`src/rtl/rw_mapped_ram.sv`:
```
// Single-port RAM mapped into a bus address window [BASE, BASE+DEPTH-1].
// Zero-fills itself after reset or on clr; requests are ignored while filling.
//
// state    | meaning
// ---------+---------------------------------------------------------------
// ST_CLEAR | zero-fill walking cnt_q 0..DEPTH-1, busy=1, requests dropped
// ST_IDLE  | accepting single-cycle read/write requests, busy=0
module rw_mapped_ram #(
  parameter int DATA_W = 8,
  parameter int ADDR_W = 8,
  parameter int BASE   = 128,
  parameter int DEPTH  = 96
) (
  input  logic              clk,
  input  logic              reset_n,
  input  logic              req,
  input  logic              WE,
  input  logic [ADDR_W-1:0] address,
  input  logic [DATA_W-1:0] data_in,
  input  logic              clr,
  output logic [DATA_W-1:0] data_out,
  output logic              rd_valid,
  output logic              err,
  output logic              busy
);

  localparam int IDX_W = (DEPTH > 1) ? $clog2(DEPTH) : 1;
  localparam logic [ADDR_W:0]   FIRST_A  = (ADDR_W+1)'(BASE);
  localparam logic [ADDR_W:0]   LAST_A   = (ADDR_W+1)'(BASE + DEPTH - 1);
  localparam logic [IDX_W-1:0]  LAST_IDX = IDX_W'(DEPTH - 1);

  typedef enum logic {
    ST_CLEAR = 1'b0,
    ST_IDLE  = 1'b1
  } state_t;

  state_t            state_q, state_d;
  logic [IDX_W-1:0]  cnt_q, cnt_d;
  logic [DATA_W-1:0] data_out_q, data_out_d;
  logic              rd_valid_q, rd_valid_d;
  logic              err_q, err_d;

  logic [DATA_W-1:0] mem [DEPTH];

  logic [ADDR_W:0]   addr_ext;
  logic              hit;
  logic [IDX_W-1:0]  idx;
  logic              mem_we;
  logic [IDX_W-1:0]  mem_idx;
  logic [DATA_W-1:0] mem_wdata;

  // Extra MSB keeps the upper-bound compare safe when the window ends at the top of the map.
  assign addr_ext = {1'b0, address};
  assign hit      = (addr_ext >= FIRST_A) && (addr_ext <= LAST_A);
  assign idx      = IDX_W'(address - ADDR_W'(BASE));

  always_comb begin
    state_d    = state_q;
    cnt_d      = cnt_q;
    data_out_d = data_out_q;
    rd_valid_d = 1'b0;
    err_d      = 1'b0;
    mem_we     = 1'b0;
    mem_idx    = idx;
    mem_wdata  = data_in;
    case (state_q)
      ST_CLEAR: begin
        mem_we    = 1'b1;
        mem_idx   = cnt_q;
        mem_wdata = '0;
        if (clr) begin
          cnt_d = '0;
        end else if (cnt_q == LAST_IDX) begin
          state_d = ST_IDLE;
          cnt_d   = '0;
        end else begin
          cnt_d = cnt_q + IDX_W'(1);
        end
      end
      ST_IDLE: begin
        // clr wins over a same-cycle request; the request is dropped entirely.
        if (clr) begin
          state_d = ST_CLEAR;
          cnt_d   = '0;
        end else if (req) begin
          if (!hit) begin
            err_d = 1'b1;
          end else if (WE) begin
            mem_we = 1'b1;
          end else begin
            data_out_d = mem[idx];
            rd_valid_d = 1'b1;
          end
        end
      end
    endcase
  end

  always_ff @(posedge clk or negedge reset_n) begin
    if (!reset_n) begin
      state_q    <= ST_CLEAR;
      cnt_q      <= '0;
      data_out_q <= '0;
      rd_valid_q <= 1'b0;
      err_q      <= 1'b0;
    end else begin
      state_q    <= state_d;
      cnt_q      <= cnt_d;
      data_out_q <= data_out_d;
      rd_valid_q <= rd_valid_d;
      err_q      <= err_d;
    end
  end

  // Storage has no reset; the fill sequence is the only way contents get cleared.
  always_ff @(posedge clk) begin
    if (mem_we) begin
      mem[mem_idx] <= mem_wdata;
    end
  end

  assign data_out = data_out_q;
  assign rd_valid = rd_valid_q;
  assign err      = err_q;
  assign busy     = (state_q == ST_CLEAR);

endmodule

```
`config.mk`:
```
export PLATFORM = asap7
export DESIGN_NAME = rw_mapped_ram
export DESIGN_NICKNAME = d
export VERILOG_FILES = /design/src/rtl/rw_mapped_ram.sv
export SDC_FILE = /design/constraint.sdc
export NUM_CORES = 1
export LEC_CHECK = 0
export ABC_AREA = 1
export BUFFER_PORTS_ARGS = -buffer_cell BUFx2_ASAP7_75t_R
export CAP_MARGIN = 40
export CELL_PAD_IN_SITES_DETAIL_PLACEMENT = 1
export CELL_PAD_IN_SITES_GLOBAL_PLACEMENT = 2
export CORE_AREA = 1.2 1.2 38.3 38.5
export CORNER = BC
export CTS_CLUSTER_DIAMETER = 30
export CTS_CLUSTER_SIZE = 12
export DETAILED_ROUTE_END_ITERATION = 16
export DIE_AREA = 0 0 39.5 39.7
export GPL_TIMING_DRIVEN = 0
export PLACE_DENSITY = 0.91
export SLEW_MARGIN = 25
export SYNTH_ARGS = -nofsm -noshare
export SYNTH_HDL_FRONTEND = slang
export SYNTH_SLANG_ARGS = --single-unit
```
`constraint.sdc`:
```
# times in ps, capacitances in fF
create_clock -name clk -period 330 [get_ports clk]
set_input_delay 49.5 -clock clk [delete_from_list [all_inputs] [get_ports clk]]
set_output_delay 49.5 -clock clk [all_outputs]
set_load 1 [all_outputs]
```
`asap7_excerpts/config.mk`:
```
# Some lines of asap7/config.mk
# A value set with ?= is a default, which the design's own settings replace.
export DONT_USE_CELLS          = *x1p*_ASAP7* *xp*_ASAP7*
export DONT_USE_CELLS          += SDF* ICG*
export MIN_ROUTING_LAYER       ?= M2
export MIN_CLK_ROUTING_LAYER   ?= M4
export MAX_ROUTING_LAYER       ?= M7
```
`asap7_excerpts/tech.lef`:
```
# Some lines of asap7/lef/asap7_tech_1x_201209.lef
LAYER M2
  TYPE ROUTING ;
  DIRECTION HORIZONTAL ;
  WIDTH 0.018 ;
  PITCH 0.045 0.036 ;
END M2
LAYER M3
  TYPE ROUTING ;
  DIRECTION VERTICAL ;
  PITCH 0.036 ;
  WIDTH 0.018 ;
END M3
LAYER M4
  TYPE ROUTING ;
  DIRECTION HORIZONTAL ;
  PITCH 0.048 ;
  WIDTH 0.024 ;
END M4
LAYER M5
  TYPE ROUTING ;
  DIRECTION VERTICAL ;
  PITCH 0.048 ;
  WIDTH 0.024 ;
END M5
LAYER M6
  TYPE ROUTING ;
  DIRECTION HORIZONTAL ;
  PITCH 0.064 ;
  WIDTH 0.032 ;
END M6
LAYER M7
  TYPE ROUTING ;
  DIRECTION VERTICAL ;
  PITCH 0.064 ;
  WIDTH 0.032 ;
  TYPE ROUTING ;
  DIRECTION VERTICAL ;
END M7
# Some lines of asap7/lef/asap7sc7p5t_28_R_1x_220121a.lef
SITE asap7sc7p5t
  CLASS CORE ;
  SIZE 0.054 BY 0.270 ;
END asap7sc7p5t
```
`asap7_excerpts/setRC.tcl`:
```
# Some lines of asap7/setRC.tcl
# kohm/um and fF/um, for estimates until the routed wires are extracted.
set_layer_rc -layer M2 -resistance 4.62311E-02 -capacitance 1.84542E-01
set_layer_rc -layer M3 -resistance 3.63251E-02 -capacitance 1.53955E-01
set_layer_rc -layer M4 -resistance 2.03083E-02 -capacitance 1.89434E-01
set_layer_rc -layer M5 -resistance 1.93005E-02 -capacitance 1.71593E-01
set_layer_rc -layer M6 -resistance 1.18619E-02 -capacitance 1.76146E-01
set_layer_rc -layer M7 -resistance 1.25311E-02 -capacitance 1.47030E-01
set_wire_rc -signal -resistance 3.23151E-02 -capacitance 1.73323E-01
set_wire_rc -clock -resistance 5.13971E-02 -capacitance 1.44549E-01
```
`asap7_excerpts/cells.lib`:
```
/* An excerpt, not the whole library; the values are those that the flow read. Cells: for some kinds
   of gate, the type with the most total area after synthesis of the first run. It also covers part
   of the worst setup path after layout of the first run. Some of that path's arcs have their delay
   table, with only the index points near the path's slews and loads. Where several tables fit an
   arc's edges, the slowest sets its delay; tables that set no delay on this path are left out. The
   other tables are samples, cut to their first index points. All files have the units and
   conditions of the first. Other cells, attributes and tables are omitted. */
/* asap7/lib/NLDM/asap7sc7p5t_AO_RVT_FF_nldm_211120.lib.gz */
library (asap7sc7p5t_AO_RVT_FF_nldm_211120) {
  delay_model : table_lookup;
  capacitive_load_unit (1,ff);
  leakage_power_unit : "1pW";
  time_unit : "1ps";
  voltage_unit : "1V";
  nom_temperature : 0;
  nom_voltage : 0.77;
  operating_conditions (PVT_0P77V_0C) {
    process : 1;
    temperature : 0;
    voltage : 0.77;
  }
  lu_table_template (delay_template_7x7_x1) {
    variable_1 : input_net_transition;
    variable_2 : total_output_net_capacitance;
  }
  cell (AO21x1_ASAP7_75t_R) {
    area : 0.08748;
    leakage_power () {
      value : 82.0151;
    }
    pin (Y) {
      direction : output;
      function : "(A1 * A2) + (B)";
      max_capacitance : 46.08;
      timing () {
        related_pin : "A1";
        timing_sense : positive_unate;
        timing_type : combinational;
        cell_fall (delay_template_7x7_x1) {
          index_1 ("10, 20");
          index_2 ("1.44, 2.88, 5.76, 11.52");
          values ( \
            "17.9323, 21.7202, 28.649, 42.0583", \
            "20.8265, 24.6215, 31.5558, 44.9752" \
          );
        }
      }
    }
    pin (A1) {
      direction : input;
      capacitance : 0.620008;
    }
    pin (A2) {
      direction : input;
      capacitance : 0.634173;
    }
    pin (B) {
      direction : input;
      capacitance : 0.634463;
    }
  }
}
/* asap7/lib/NLDM/asap7sc7p5t_INVBUF_RVT_FF_nldm_220122.lib.gz */
library (asap7sc7p5t_INVBUF_RVT_FF_nldm_211120) {
  lu_table_template (delay_template_7x7_x1) {
    variable_1 : input_net_transition;
    variable_2 : total_output_net_capacitance;
  }
  cell (BUFx6f_ASAP7_75t_R) {
    area : 0.1458;
    pin (Y) {
      direction : output;
      function : "A";
      max_capacitance : 184.32;
      timing () {
        related_pin : "A";
        timing_sense : positive_unate;
        timing_type : combinational;
        cell_fall (delay_template_7x7_x1) {
          index_1 ("10, 20, 40");
          index_2 ("5.76, 11.52");
          values ( \
            "14.9841, 17.745", \
            "18.0847, 20.795", \
            "22.59, 25.426" \
          );
        }
      }
    }
    pin (A) {
      direction : input;
      capacitance : 1.33316;
    }
  }
  cell (INVx1_ASAP7_75t_R) {
    area : 0.04374;
    pin (Y) {
      direction : output;
      function : "!A";
      max_capacitance : 46.08;
      timing () {
        related_pin : "A";
        timing_sense : negative_unate;
        timing_type : combinational;
        cell_rise (delay_template_7x7_x1) {
          index_1 ("20, 40");
          index_2 ("1.44, 2.88, 5.76");
          values ( \
            "11.5546, 16.0743, 23.6779", \
            "15.3862, 21.4407, 30.6086" \
          );
        }
      }
    }
    pin (A) {
      direction : input;
      capacitance : 0.683716;
    }
  }
}
/* asap7/lib/NLDM/asap7sc7p5t_OA_RVT_FF_nldm_211120.lib.gz */
library (asap7sc7p5t_OA_RVT_FF_nldm_211120) {
  lu_table_template (delay_template_7x7_x1) {
    variable_1 : input_net_transition;
    variable_2 : total_output_net_capacitance;
  }
  cell (OA21x2_ASAP7_75t_R) {
    area : 0.10206;
    pin (Y) {
      direction : output;
      function : "(A1 * B) + (A2 * B)";
      max_capacitance : 92.16;
      timing () {
        related_pin : "B";
        timing_sense : positive_unate;
        timing_type : combinational;
        when : "(A1 * !A2)";
        cell_rise (delay_template_7x7_x1) {
          index_1 ("10, 20");
          index_2 ("1.44, 2.88, 5.76");
          values ( \
            "17.1387, 19.688, 24.067", \
            "18.9316, 21.4773, 25.8598" \
          );
        }
      }
    }
    pin (A1) {
      direction : input;
      capacitance : 0.618357;
    }
    pin (A2) {
      direction : input;
      capacitance : 0.64849;
    }
    pin (B) {
      direction : input;
      capacitance : 0.636321;
    }
  }
  cell (OAI21x1_ASAP7_75t_R) {
    area : 0.11664;
    leakage_power () {
      value : 91.5746;
    }
    pin (Y) {
      direction : output;
      function : "(!A1 * !A2) + (!B)";
      max_capacitance : 46.08;
    }
    pin (A1) {
      direction : input;
      capacitance : 1.23921;
    }
    pin (A2) {
      direction : input;
      capacitance : 1.07892;
    }
    pin (B) {
      direction : input;
      capacitance : 1.37889;
    }
  }
}
/* asap7/lib/NLDM/asap7sc7p5t_SIMPLE_RVT_FF_nldm_211120.lib.gz */
library (asap7sc7p5t_SIMPLE_RVT_FF_nldm_250407) {
  lu_table_template (delay_template_7x7) {
    variable_1 : input_net_transition;
    variable_2 : total_output_net_capacitance;
  }
  power_lut_template (power_template_7x7) {
    variable_1 : input_transition_time;
    variable_2 : total_output_net_capacitance;
  }
  cell (AND2x2_ASAP7_75t_R) {
    area : 0.08748;
    pin (Y) {
      direction : output;
      function : "(A * B)";
      max_capacitance : 92.16;
      timing () {
        related_pin : "A";
        timing_sense : positive_unate;
        timing_type : combinational;
        cell_rise (delay_template_7x7) {
          index_1 ("5, 10, 20");
          index_2 ("2.88, 5.76, 11.52");
          values ( \
            "17.17, 21.5001, 29.4075", \
            "18.1461, 22.4705, 30.3905", \
            "19.9057, 24.2429, 32.1739" \
          );
        }
      }
    }
    pin (A) {
      direction : input;
      capacitance : 0.565527;
    }
    pin (B) {
      direction : input;
      capacitance : 0.577011;
    }
  }
  cell (NAND2x1_ASAP7_75t_R) {
    area : 0.08748;
    cell_leakage_power : 73.0228;
    leakage_power () {
      value : 73.0228;
    }
    pin (Y) {
      direction : output;
      function : "(!A) + (!B)";
      max_capacitance : 46.08;
    }
    pin (A) {
      direction : input;
      capacitance : 1.07898;
    }
    pin (B) {
      direction : input;
      capacitance : 1.08055;
    }
  }
  cell (NAND2x2_ASAP7_75t_R) {
    area : 0.1458;
    pin (Y) {
      direction : output;
      function : "(!A) + (!B)";
      max_capacitance : 92.16;
      timing () {
        related_pin : "B";
        timing_sense : negative_unate;
        timing_type : combinational;
        cell_fall (delay_template_7x7) {
          index_1 ("40, 80, 160");
          index_2 ("2.88, 5.76, 11.52, 23.04");
          values ( \
            "12.4305, 17.5801, 25.558, 38.0818", \
            "14.888, 21.7986, 32.4248, 48.6971", \
            "17.1735, 26.2761, 40.5253, 62.1803" \
          );
        }
      }
    }
    pin (A) {
      direction : input;
      capacitance : 2.09909;
    }
    pin (B) {
      direction : input;
      capacitance : 2.22176;
    }
  }
  cell (NOR2x1_ASAP7_75t_R) {
    area : 0.08748;
    cell_leakage_power : 45.8729;
    leakage_power () {
      value : 45.8729;
    }
    pin (Y) {
      direction : output;
      function : "(!A * !B)";
      max_capacitance : 46.08;
      internal_power () {
        related_pin : "B";
        rise_power (power_template_7x7) {
          index_1 ("5, 10, 20");
          index_2 ("0.72, 1.44");
          values ( \
            "0.582777, 0.596245", \
            "0.567803, 0.578972", \
            "0.565157, 0.570824" \
          );
        }
      }
    }
    pin (A) {
      direction : input;
      capacitance : 1.08944;
    }
    pin (B) {
      direction : input;
      capacitance : 1.10419;
    }
  }
}
/* asap7/lib/NLDM/asap7sc7p5t_SEQ_RVT_FF_nldm_220123.lib */
library (asap7sc7p5t_SEQ_RVT_FF_nldm_220123) {
  lu_table_template (delay_template_7x7) {
    variable_1 : input_net_transition;
    variable_2 : total_output_net_capacitance;
  }
  power_lut_template (passive_power_template_7x1) {
    variable_1 : input_transition_time;
  }
  cell (DFFASRHQNx1_ASAP7_75t_R) {
    area : 0.37908;
    pin (QN) {
      direction : output;
      function : "IQN";
      max_capacitance : 46.08;
      timing () {
        related_pin : "CLK";
        timing_sense : non_unate;
        timing_type : rising_edge;
        cell_fall (delay_template_7x7) {
          index_1 ("5, 10");
          index_2 ("1.44, 2.88");
          values ( \
            "40.4407, 46.7566", \
            "41.9779, 48.2945" \
          );
        }
      }
    }
    pin (CLK) {
      direction : input;
      capacitance : 0.503152;
    }
    pin (D) {
      direction : input;
      capacitance : 0.623429;
    }
    pin (RESETN) {
      direction : input;
      capacitance : 0.802909;
    }
    pin (SETN) {
      direction : input;
      capacitance : 1.16446;
    }
    ff (IQN,IQNN) {
      clear : "!SETN";
      clocked_on : "CLK";
      next_state : "!D";
      preset : "!RESETN";
    }
  }
  cell (DFFHQNx1_ASAP7_75t_R) {
    area : 0.2916;
    leakage_power () {
      value : 150.698;
    }
    pin (QN) {
      direction : output;
      function : "IQN";
      max_capacitance : 46.08;
    }
    pin (CLK) {
      direction : input;
      capacitance : 0.52201;
      internal_power () {
        when : "(!D * !QN)";
        fall_power (passive_power_template_7x1) {
          index_1 ("5, 10");
          values ( \
            "0.729938, 0.724046" \
          );
        }
      }
    }
    pin (D) {
      direction : input;
      capacitance : 0.62135;
    }
    ff (IQN,IQNN) {
      clocked_on : "CLK";
      next_state : "!D";
    }
  }
}
```
# [Cells and area after synthesis of the first run, for the excerpt's cell types]
[synth_cell_usage] cell="DFFHQNx1" n=768 area_um2=223.949
[synth_cell_usage] cell="NOR2x1" n=777 area_um2=67.972
[synth_cell_usage] cell="AO21x1" n=720 area_um2=62.986
[synth_cell_usage] cell="NAND2x1" n=444 area_um2=38.841
[synth_cell_usage] cell="OAI21x1" n=235 area_um2=27.410
[synth_cell_usage] cell="INVx1" n=413 area_um2=18.065
[synth_cell_usage] cell="OA21x2" n=91 area_um2=9.287
[synth_cell_usage] cell="DFFASRHQNx1" n=18 area_um2=6.823
[synth_cell_usage] cell="NAND2x2" n=37 area_um2=5.395
[synth_cell_usage] cell="AND2x2" n=61 area_um2=5.336
[synth_cell_usage] cell="BUFx6f" n=22 area_um2=3.208
[synth_cell_usage] cell="types not in the excerpt (21)" n=1165 area_um2=118.579
[synth_cell_usage] cell="all cells" n=4751 area_um2=587.851

# [Worst setup path after layout of the first run, arc by arc]
# Extracted parasitics: loads include the wires, and delays are computed at the effective capacitance, not at the whole load.
[layout_path_start] path_kind="register to register" launch_clock_arrival_ps=82.1
[layout_path_arcs] cell="DFFASRHQNx1" arc="CLK->QN" edges="rise->fall" input_wire_delay_ps=0.0 in_slew_ps=9.7 fanout=2 load_fF=2.23 cell_delay_ps=45.2 t_out_ps=127.3
[layout_path_arcs] cell="BUFx6f" arc="A->Y" edges="fall->fall" input_wire_delay_ps=0.2 in_slew_ps=24.0 fanout=7 load_fF=8.38 cell_delay_ps=19.8 t_out_ps=147.3
[layout_path_arcs] cell="BUFx6f" arc="A->Y" edges="fall->fall" input_wire_delay_ps=1.1 in_slew_ps=12.1 fanout=10 load_fF=8.88 cell_delay_ps=16.8 t_out_ps=165.2
[layout_path_arcs] cell="AO21x1" arc="A1->Y" edges="fall->fall" input_wire_delay_ps=0.4 in_slew_ps=11.8 fanout=3 load_fF=4.90 cell_delay_ps=26.3 t_out_ps=191.9
[layout_path_arcs] cell="INVx1" arc="A->Y" edges="fall->rise" input_wire_delay_ps=1.6 in_slew_ps=29.8 fanout=2 load_fF=1.86 cell_delay_ps=14.9 t_out_ps=208.5
[layout_path_arcs] cell="AND2x2" arc="A->Y" edges="rise->rise" input_wire_delay_ps=0.1 in_slew_ps=18.7 fanout=2 load_fF=2.92 cell_delay_ps=19.6 t_out_ps=228.2
[layout_path_arcs] cell="AND3x1" arc="B->Y" edges="rise->rise" input_wire_delay_ps=0.2 in_slew_ps=13.6 fanout=3 load_fF=6.77 cell_delay_ps=35.4 t_out_ps=263.8
[layout_path_arcs] cell="BUFx6f" arc="A->Y" edges="rise->rise" input_wire_delay_ps=1.4 in_slew_ps=46.8 fanout=10 load_fF=39.14 cell_delay_ps=32.8 t_out_ps=298.0
[layout_path_arcs] cell="NAND2x2" arc="B->Y" edges="rise->fall" input_wire_delay_ps=9.9 in_slew_ps=56.0 fanout=7 load_fF=8.09 cell_delay_ps=22.7 t_out_ps=330.6
[layout_path_arcs] cell="BUFx3" arc="A->Y" edges="fall->fall" input_wire_delay_ps=0.5 in_slew_ps=32.6 fanout=10 load_fF=9.35 cell_delay_ps=26.5 t_out_ps=357.5
[layout_path_arcs] cell="NAND2x1" arc="B->Y" edges="fall->rise" input_wire_delay_ps=1.6 in_slew_ps=21.3 fanout=1 load_fF=0.74 cell_delay_ps=10.3 t_out_ps=369.4
[layout_path_arcs] cell="OA21x2" arc="B->Y" edges="rise->rise" input_wire_delay_ps=0.1 in_slew_ps=12.5 fanout=1 load_fF=0.69 cell_delay_ps=16.3 t_out_ps=385.7
[layout_capture] arrival_ps=385.8 t_required_ps=397.8 setup_slack_ps=12.1

==> results of run 1 <==
==> final cells by class <==
| type | instances | area [µm²] | share of cell area |
|---|---|---|---|
| multi-input cells | 3186 | 308 | 0.490 |
| flip-flops and latches | 786 | 231 | 0.368 |
| plain buffers | 353 | 30.4 | 0.0484 |
| clock buffers | 82 | 24.0 | 0.0382 |
| inverters | 425 | 18.9 | 0.0300 |
| well taps | 343 | 10.0 | 0.0159 |
| repair buffers | 49 | 3.76 | 0.00599 |
| clock inverters | 5 | 1.21 | 0.00193 |
| tie cells | 18 | 0.787 | 0.00125 |
==> logic make-up (layout without fill, tap and decap cells) <==
kind of cell / after synthesis / after routing / synth area share
buffers and inverters: 778 / 914 / 0.0838
and+or+nand+nor: 1598 / 1598 / 0.247
DFF: 786 / 786 / 0.393
xor gates and xnor gates: 2 / 2 / 0.000546
other: 1 / 18 / 0.0000744
AOI/OAI and AO/OA: 1586 / 1586 / 0.276
==> metal layers <==
layer | share of wire | wire length (µm)
M7 | 0.00025 | 5
M3 | 0.48 | 9500
M5 | 0.023 | 462
M4 | 0.13 | 2550
M2 | 0.36 | 7160
M6 | 0.00081 | 16
==> worst reg2reg max path, stage delays in order, from the launching register on <==
cell,delay (ps)
DFFASRHQNx1,45
BUFx6f,20
BUFx6f,18
AO21x1,27
INVx1,17
AND2x2,20
AND3x1,36
BUFx6f,34
NAND2x2,33
BUFx3,27
NAND2x1,12
OA21x2,16
==> through the flow <==
stage	hold slack [ps]	power, mW	TNS (ps)	setup WS (ps)	utilization
CTS	0.0415	8.36	0	4.35	0.457
global placement	41.5	4.90	-72.8	-7.11	0.438
detailed placement	41.7	4.90	-93.9	-7.66	0.438
finish	11.2	8.39	0	12.1	0.458
global route	6.51	8.51	0	8.14	0.458
floorplan	32.6	4.72	0	68.6	-
==> cell usage after synthesis, types with 11 or more instances <==
master / count
AOI21x1: 444
NOR2x1: 777
AND3x1: 11
AOI22x1: 13
AND2x2: 61
NOR2x2: 42
BUFx4f: 29
INVx2: 11
DFFHQNx1: 768
BUFx6f: 22
OA21x2: 91
DFFASRHQNx1: 18
NAND2x1: 444
OR2x2: 217
AO21x1: 720
INVx1: 413
NAND2x2: 37
BUFx2: 249
BUFx3: 42
AO21x2: 73
OAI21x1: 235
==> path summary, 6_finish.rpt <==
| check | slack [ps] | cells after the start | end | start |
|---|---|---|---|---|
| hold reg to reg | 42 | 1 | cnt_q[6] | cnt_q[6] |
| setup reg to reg | 12 | 11 | mem[75][3] | state_q |
| setup / recovery | 12 | 11 | mem[75][3] | state_q |
| hold / removal | 11 | 5 | data_out[3] | address[5] |
| min in group asynchronous | 18 | 5 | rd_valid | reset_n |
| max in group asynchronous | 288 | 5 | cnt_q[0] | reset_n |
==> layout by cell type, fill, tap and decap left out, types with 11 or more instances in the layout <==
cell         count
NOR2x1         777
DFFHQNx1       768
AO21x1         720
NAND2x1        444
AOI21x1        444
INVx1          413
BUFx2          289
OAI21x1        235
OR2x2          217
OA21x2          91
AO21x2          73
BUFx16f         69
AND2x2          61
BUFx3           55
NOR2x2          42
NAND2x2         37
BUFx4f          29
BUFx6f          22
DFFASRHQNx1     18
TIEHIx1         18
AOI22x1         13
INVx2           11
==> registers in the layout, indices dropped and copies added, names as in the netlist <==
name	flops
mem	768
cnt_q	7
data_out	8
rd_valid	1
state_q	1
err	1
==> power breakdown <==
group	internal, mW	switching, mW
combinational	0.398	0.586
sequential	3.76	0.0835
clock	2.07	1.50
total	6.23	2.17
==> what timing repair did <==
action / in CTS / in global routing
pin swaps: 0 / 2
resized for setup: 1 / 0
endpoints found under the setup margin: 6 / 35
setup buffers: 0 / 13
hold buffers: 10 / 0
hold endpoints to repair: 26 / 0
==> summary.txt, run 1 <==
final WL = 19700 µm
predominant post-synthesis flop cell = DFFHQNx1
crit path DAT = 386 ps
largest net degree at the start of global routing = 19
1st-pass router iterations = 5
most used cell, CP = BUFx6f
row cnt = 137
routed vias/inst = 8.30
CTS Buf Count = 75
busiest layer in global routing = M2
Final Hold Fails = 0
skew final = 10.3 ps
DR DRC count = 0
post-route cell area = 628 µm²
sequential area share after synthesis = 0.393
number of synthesized register bits = 786
die extent in x = 39.5 µm
root buf cell = BUFx8
Total Routing Usage GR = 0.147
Fmax = 3150 MHz
Die Ht = 39.7 µm
placed cell count = 5137
share of cells above drive strength 1 = 0.209
delay-heaviest family, CP = buffers and inverters
Port Buffer Count = 26
Area growth, synth to finish = 6.76%
Max-Cap Viols = 0
Vias = 43567
fin nets = 4915
actual slew at the worst max-slew pin = 118 ps
grt total ovfl = 0
Cell Pwr Density = 13400 nW/µm²
Leak = 406 nW
Core Region = 1370 µm²
Final min period = 318 ps
grt M2 use = 0.336
Worst path slowest cell = DFFASRHQNx1
Worst-path clk slew = 10 ps
crit path cell chain = BUFx6f -> BUFx6f -> AO21x1 -> INVx1 -> AND2x2 -> AND3x1 -> BUFx6f -> NAND2x2 -> BUFx3 -> NAND2x1 -> OA21x2
WS Path Type = flip-flop to flip-flop
non-filler cells, final = 5247
fill cell count = 8880
synthesized instance count = 4751
worst stage delay on the critical path = 45 ps
worst hold path type = primary input to flip-flop
worst path bufs/invs = 5
Synth top area share = 0.381
peak supply drop = 6.05 mV
worst path required time = 398 ps
boundary pin count = 32
Synth Cell Area = 588 µm²
crit path launch type = flip-flop
Synth cell types = 32
CTS tree = done
Wirelength per Cell = 3.75 µm
initial core utilization = 0.429
die footprint = 1570 µm²
Synth async-reset ratio = 0.0229
DP HPWL = 14100 µm
M4 GRT Util = 0.0507
CP max FO = 10
worst-skew pair later-pin latency = 84 ps
status = finished clean
first-pass GRT wire length = 26700 µm
CP Capture Type = flip-flop
Placement Cell Area = 600 µm²
routability congestion estimate from global placement = 0.640
RSZ-0062 raised after global routing = false
Sinks on Clock Net = 786
ant diodes = 0
final worst path period share = 0.963
Syn Area/Cell = 0.124 µm²
slew margin rel. = 0.632
Iteration-0 DRC Markers = 838
M3 Use GR = 0.301
vias in the first global route = 37871
final setup fails = 0
largest area contributor in the synthesized netlist = DFFHQNx1
synth warn = 1
top cells by area, synth = DFFHQNx1 38%, NOR2x1 12%, AO21x1 11%
CTS max path bufs = 3
Slew Limit Fails = 0
ANT nets after route = 0
H-Tree Depth = 3
Power figures use the tool's default switching activity.
==> inputs of run 2 (changes only) <==
- CAP_MARGIN: 40 -> unset
- PLACE_DENSITY: 0.91 -> 0.82
==> summary.txt, run 2 (synthesis gave the netlist of run 1 again) <==
crit path DAT = 392 ps (+6 ps)
Final WS setup = 6.29 ps (-5.77 ps)
CTS max path bufs = 3 (unchanged)
Internal = 6.24 mW (+0.16%)
Die Ht = 39.7 µm (unchanged)
Worst-path clk slew = 10 ps (about the same)
worst hold path type = primary input to flip-flop
ANT nets after route = 0 (unchanged)
Setup Slack @ Placement = -6.59 ps (+1.07 ps)
final setup fails = 0 (unchanged)
largest net degree at the start of global routing = 19 (unchanged)
Sinks on Clock Net = 786 (unchanged)
Vias = 43812 (+0.56%)
slew margin rel. = 0.656 (+0.0240)
Post-CTS Setup Bufs = 0 (unchanged)
Max-Cap Viols = 0 (unchanged)
sequential share of power = 0.456 (-0.002)
most frequent cells in the layout = 777 x NOR2x1, 768 x DFFHQNx1, 720 x AO21x1, 444 x NAND2x1, 444 x AOI21x1
sw frac = 0.260 (+0.00186)
fill cell count = 8842 (-0.43%)
Total Routing Usage GR = 0.153 (+0.00644)
actual slew at the worst max-slew pin = 110 ps (-7.67 ps)
Area growth, synth to finish = 6.63%
NetSw = 2.19 mW (+1.1%)
Core Region = 1370 µm² (unchanged)
Total Power = 8.43 mW (+0.41%)
CTS Buf Count = 75 (unchanged)
Cell Pwr Density = 13400 nW/µm² (+0.53%)
initial core utilization = 0.429 (unchanged)
vias in the first global route = 37265 (-1.6%)
share of cells above drive strength 1 = 0.207 (-0.00157)
skew final = 7.68 ps (-2.63 ps)
first-pass GRT wire length = 27600 µm (+3.0%)
Final Hold Fails = 0 (unchanged)
Iteration-0 DRC Markers = 754 (-10%)
max FFs per register = 768 (unchanged)
Core Util, Final = 0.457 (-0.000543)
Final min period = 324 ps (+5.77 ps)
grt total ovfl = 0 (unchanged)
peak supply drop = 6.46 mV (+6.7%)
boundary pin count = 32 (unchanged)
DR DRC count = 0 (unchanged)
ant diodes = 0 (unchanged)
power share of the combinational group = 0.117 (about the same)
Slew Limit Fails = 0 (unchanged)
DP HPWL = 14600 µm (+3.8%)
routed vias/inst = 8.37 (+0.77%)
CP max FO = 10 (unchanged)
1st-pass router iterations = 6 (+1)
CP Capture Type = flip-flop
non-filler cells, final = 5236 (-0.21%)
die extent in x = 39.5 µm (unchanged)
crit path launch type = flip-flop
status = finished clean
Fmax = 3090 MHz (-1.8%)
WS Path Type = flip-flop to flip-flop
placed cell count = 5137 (unchanged)
Wirelength per Cell = 3.93 µm (+4.7%)
worst-skew pair later-pin latency = 84 ps (about the same)
Most flops, register = mem
final WL = 20600 µm (+4.4%)
routability congestion estimate from global placement = 0.637 (-0.47%)
CTS tree = done
fin nets = 4901 (-0.28%)
worst path required time = 398 ps (about the same)
Leak = 405 nW (-0.28%)
Clk network pwr share = 0.426 (about the same)
row cnt = 137 (unchanged)
RSZ-0062 raised after global routing = false
final worst path period share = 0.981 (+0.0175)
H-Tree Depth = 3 (unchanged)
die footprint = 1570 µm² (unchanged)
Port Buffer Count = 26 (unchanged)
root buf cell = BUFx8
most common cell after layout, fill and taps aside = NOR2x1
[run 2: cell types whose count changed in the layout (fill, tap and decap cells not counted)]
cell,delta
AND3x1,-1
AND3x2,+1
BUFx10,+1
BUFx2,+2
BUFx3,-13
BUFx6f,-1
CKINVDCx12,+2
CKINVDCx16,-1
INVx8,-1
[run 2: timing repair]
action / CTS / global route
resized for setup: 0 / 3
hold buffers: 9 / 0
hold endpoints to repair: 27 / 0
endpoints found under the setup margin: 0 / 18
[run 2: cell type report]
class,instances,area [µm²],share of cell area
Inverter,425,18.9,0.0301
Clock buffer,85,24.2,0.0386
Tap cell,343,10.0,0.0160
Clock inverter,5,1.39,0.00221
Tie cell,18,0.787,0.00126
Sequential cell,786,231,0.368
Buffer,353,30.5,0.0486
Timing Repair Buffer,35,2.55,0.00407
Multi-Input combinational cell,3186,308,0.491
[run 2: worst max-delay path, cell delays in order (launching register included)]
cell and delay, ps:
DFFASRHQNx1 45, BUFx6f 20, NOR2x1 13, AND2x2 23, NAND2x2 11, OAI21x1 20
AND3x2 37, BUFx6f 29, NAND2x2 24, BUFx3 29, NAND2x1 11, OA21x2 16
[run 2: worst paths after layout]
| kind | depth (start not counted) | to | start | slack [ps] |
|---|---|---|---|---|
| setup / recovery | 11 | mem[89][2] | state_q | 6 |
| hold / removal | 5 | data_out[7] | address[5] | 10 |
| setup reg to reg | 11 | mem[89][2] | state_q | 6 |
| hold reg to reg | 2 | mem[81][1] | mem[81][1] | 45 |
| max in group asynchronous | 5 | cnt_q[1] | reset_n | 275 |
| min in group asynchronous | 5 | data_out[0] | reset_n | 19 |
[run 2: metal layers]
| layer | part of all wire | vias up | track usage | wire (µm) |
|---|---|---|---|---|
| M2 | 0.39 | 25324 | 0.360 | 8010 |
| M7 | 0 | - | 0 | 0 |
| M5 | 0.029 | 14 | 0.0308 | 600 |
| M4 | 0.098 | 335 | 0.0384 | 2020 |
| M1 | - | 15355 | - | - |
| M6 | 0.00034 | 4 | 0 | 7 |
| M3 | 0.48 | 2780 | 0.315 | 9920 |
[run 2: power by group through the flow]
stage	logic, mW	clock network [mW]	registers [mW]
2_1_floorplan	0.785	0	3.94
3_3_place_gp	0.965	0	3.95
3_5_place_dp	0.970	0	3.95
4_1_cts	0.974	3.59	3.85
5_1_grt	1.01	3.70	3.85
6_report	0.990	3.59	3.85
[run 2: through the flow]
stage / setup TNS (ps) / hold WS [ps] / cell area, µm²
CTS: 0 / 0.537 / 627
floorplan: 0 / 32.6 / 589
global placement: -16.0 / 44.5 / 600
detailed placement: -17.9 / 44.3 / 600
global route: 0 / 4.25 / 627
finish: 0 / 10.4 / 627
==> inputs of run 3 (changes only) <==
--- a/config.mk
+++ b/config.mk
@@ -22,2 +22,3 @@
 export SYNTH_HDL_FRONTEND = slang
 export SYNTH_SLANG_ARGS = --single-unit
+export TNS_END_PERCENT = 10
==> constraint.sdc (replaced) <==
# times in ps, capacitances in fF
create_clock -name clk -period 330 [get_ports clk]
set_input_delay 66 -clock clk [delete_from_list [all_inputs] [get_ports clk]]
set_output_delay 66 -clock clk [all_outputs]
set_load 1 [all_outputs]
==> summary.txt, run 3 (synthesis gave the netlist of run 1 again) <==
crit path DAT = 393 ps (about the same)
boundary pin count = 32 (unchanged)
root buf cell = BUFx8
CP Capture Type = flip-flop
Worst path slowest cell = DFFASRHQNx1
final WL = 20600 µm (about the same)
M3 WL = 9930 µm (about the same)
Final Hold Fails = 0 (unchanged)
Cell Pwr Density = 13400 nW/µm² (about the same)
initial core utilization = 0.429 (unchanged)
Leak = 405 nW (about the same)
worst hold path type = primary input to asynchronous set/reset pin
Most flops, register = mem
Sinks on Clock Net = 786 (unchanged)
final setup fails = 0 (unchanged)
peak supply drop = 6.46 mV (about the same)
ant diodes = 0 (unchanged)
worst path required time = 399 ps (about the same)
fin nets = 4896 (-0.10%)
grt total ovfl = 0 (unchanged)
Post-CTS Setup Bufs = 0 (unchanged)
slew margin rel. = 0.657 (+0.00101)
ANT nets after route = 0 (unchanged)
Port Buffer Count = 26 (unchanged)
most common cell after layout, fill and taps aside = NOR2x1
crit path launch type = flip-flop
most frequent cells in the layout = 777 x NOR2x1, 768 x DFFHQNx1, 720 x AO21x1, 444 x NAND2x1, 444 x AOI21x1
placed cell count = 5137 (unchanged)
Die Ht = 39.7 µm (unchanged)
delay-heaviest family, CP = simple AND/OR/NAND/NOR gates
DP HPWL = 14600 µm (unchanged)
WS Path Type = flip-flop to flip-flop
row cnt = 137 (unchanged)
RSZ-0062 raised after global routing = false
Wirelength per Cell = 3.93 µm (+0.14%)
Worst-path clk slew = 11 ps (about the same)
worst path bufs/invs = 3 (unchanged)
CTS tree = done
routability congestion estimate from global placement = 0.637 (unchanged)
status = finished clean
first-pass GRT wire length = 27600 µm (about the same)
M2 wire length = 7990 µm (-0.27%)
final worst path period share = 0.981 (about the same)
largest net degree at the start of global routing = 14 (-5)
M4 WL = 2040 µm (+0.84%)
Max-Cap Viols = 0 (unchanged)
Total Routing Usage GR = 0.153 (about the same)
share of cells above drive strength 1 = 0.207 (-0.000811)
actual slew at the worst max-slew pin = 110 ps (-0.324 ps)
worst stage delay on the critical path = 46 ps (about the same)
die footprint = 1570 µm² (unchanged)
Slew Limit Fails = 0 (unchanged)
max FFs per register = 768 (unchanged)
Area growth, synth to finish = 6.57% (about the same)
vias in the first global route = 37222 (-0.12%)
1st-pass router iterations = 6 (unchanged)
worst-skew pair later-pin latency = 83 ps (about the same)
CTS Buf Count = 75 (unchanged)
H-Tree Depth = 3 (unchanged)
routed vias/inst = 8.36 (about the same)
Vias = 43749 (-0.14%)
Final min period = 324 ps (+0.0826 ps)
CP max FO = 10 (unchanged)
skew final = 8.20 ps (+0.518 ps)
Core Region = 1370 µm² (unchanged)
crit path cell chain = BUFx6f -> NOR2x1 -> AND2x2 -> NAND2x2 -> OAI21x1 -> AND3x2 -> BUFx6f -> NAND2x2 -> BUFx3 -> NAND2x1 -> OA21x2
Fmax = 3090 MHz (about the same)
CTS max path bufs = 3 (unchanged)
DR DRC count = 0 (unchanged)
non-filler cells, final = 5231 (-0.095%)
Iteration-0 DRC Markers = 743 (-1.5%)
Total Power = 8.42 mW (about the same)
die extent in x = 39.5 µm (unchanged)
==> run 3: tightest hold or removal path, stage by stage <==
cell and delay [ps]:
BUFx2 10, BUFx2 11, BUFx2 23
==> run 3: repair_timing <==
action / in CTS / in global routing
resized for setup: 0 / 3
hold buffers: 4 / 0
hold endpoints to repair: 21 / 0
setup endpoints to repair: 0 / 17
==> run 3: cell type report <==
class / count / area [µm²]
plain buffers: 353 / 30.5
clock buffers: 85 / 24.2
clock inverters: 5 / 1.39
fillers: 8836 / 744
inverters: 425 / 18.9
multi-input cells: 3186 / 308
flip-flops and latches: 786 / 231
well taps: 343 / 10.0
tie cells: 18 / 0.787
repair buffers: 30 / 2.19
==> run 3: through the flow <==
step | area, µm² | setup WS, ps | utilization | TNS, ps | hold WS [ps]
finish | 626 | 6.21 | 0.457 | 0 | 9.93
global route | 626 | 0.398 | 0.457 | 0 | 4.18
CTS | 626 | 6.81 | 0.457 | 0 | 2.72
detailed placement | 600 | -23.1 | 0.438 | -595 | 44.3
global placement | 600 | -23.1 | 0.438 | -539 | 44.5
floorplan | 589 | 54.7 | - | 0 | 39.7
==> run 3: final timing paths <==
| path | endpoint | start | slack, ps | cells past startpoint |
|---|---|---|---|---|
| worst min-delay path | data_out[7] | reset_n | 10 | 3 |
| min in group clk | err | address[7] | 18 | 4 |
| worst max register to register | mem[89][2] | state_q | 6 | 11 |
| worst max-delay path | mem[89][2] | state_q | 6 | 11 |
| max in group asynchronous | data_out[1] | reset_n | 275 | 4 |
| worst min register to register | mem[81][1] | mem[81][1] | 45 | 2 |
==> run 3: where the power goes <==
part           switching [mW]  internal [mW]
clock network            1.51           2.08
logic                   0.593          0.395
registers              0.0848           3.76
total                    2.19           6.24
==> run 3: routing by layer <==
layer | vias to the layer above | global-route usage
M3 | 2695 | 0.315
M4 | 341 | 0.0384
M1 | 15345 | -
M2 | 25360 | 0.360
M7 | - | 0
M5 | 6 | 0.0310
M6 | 2 | 0
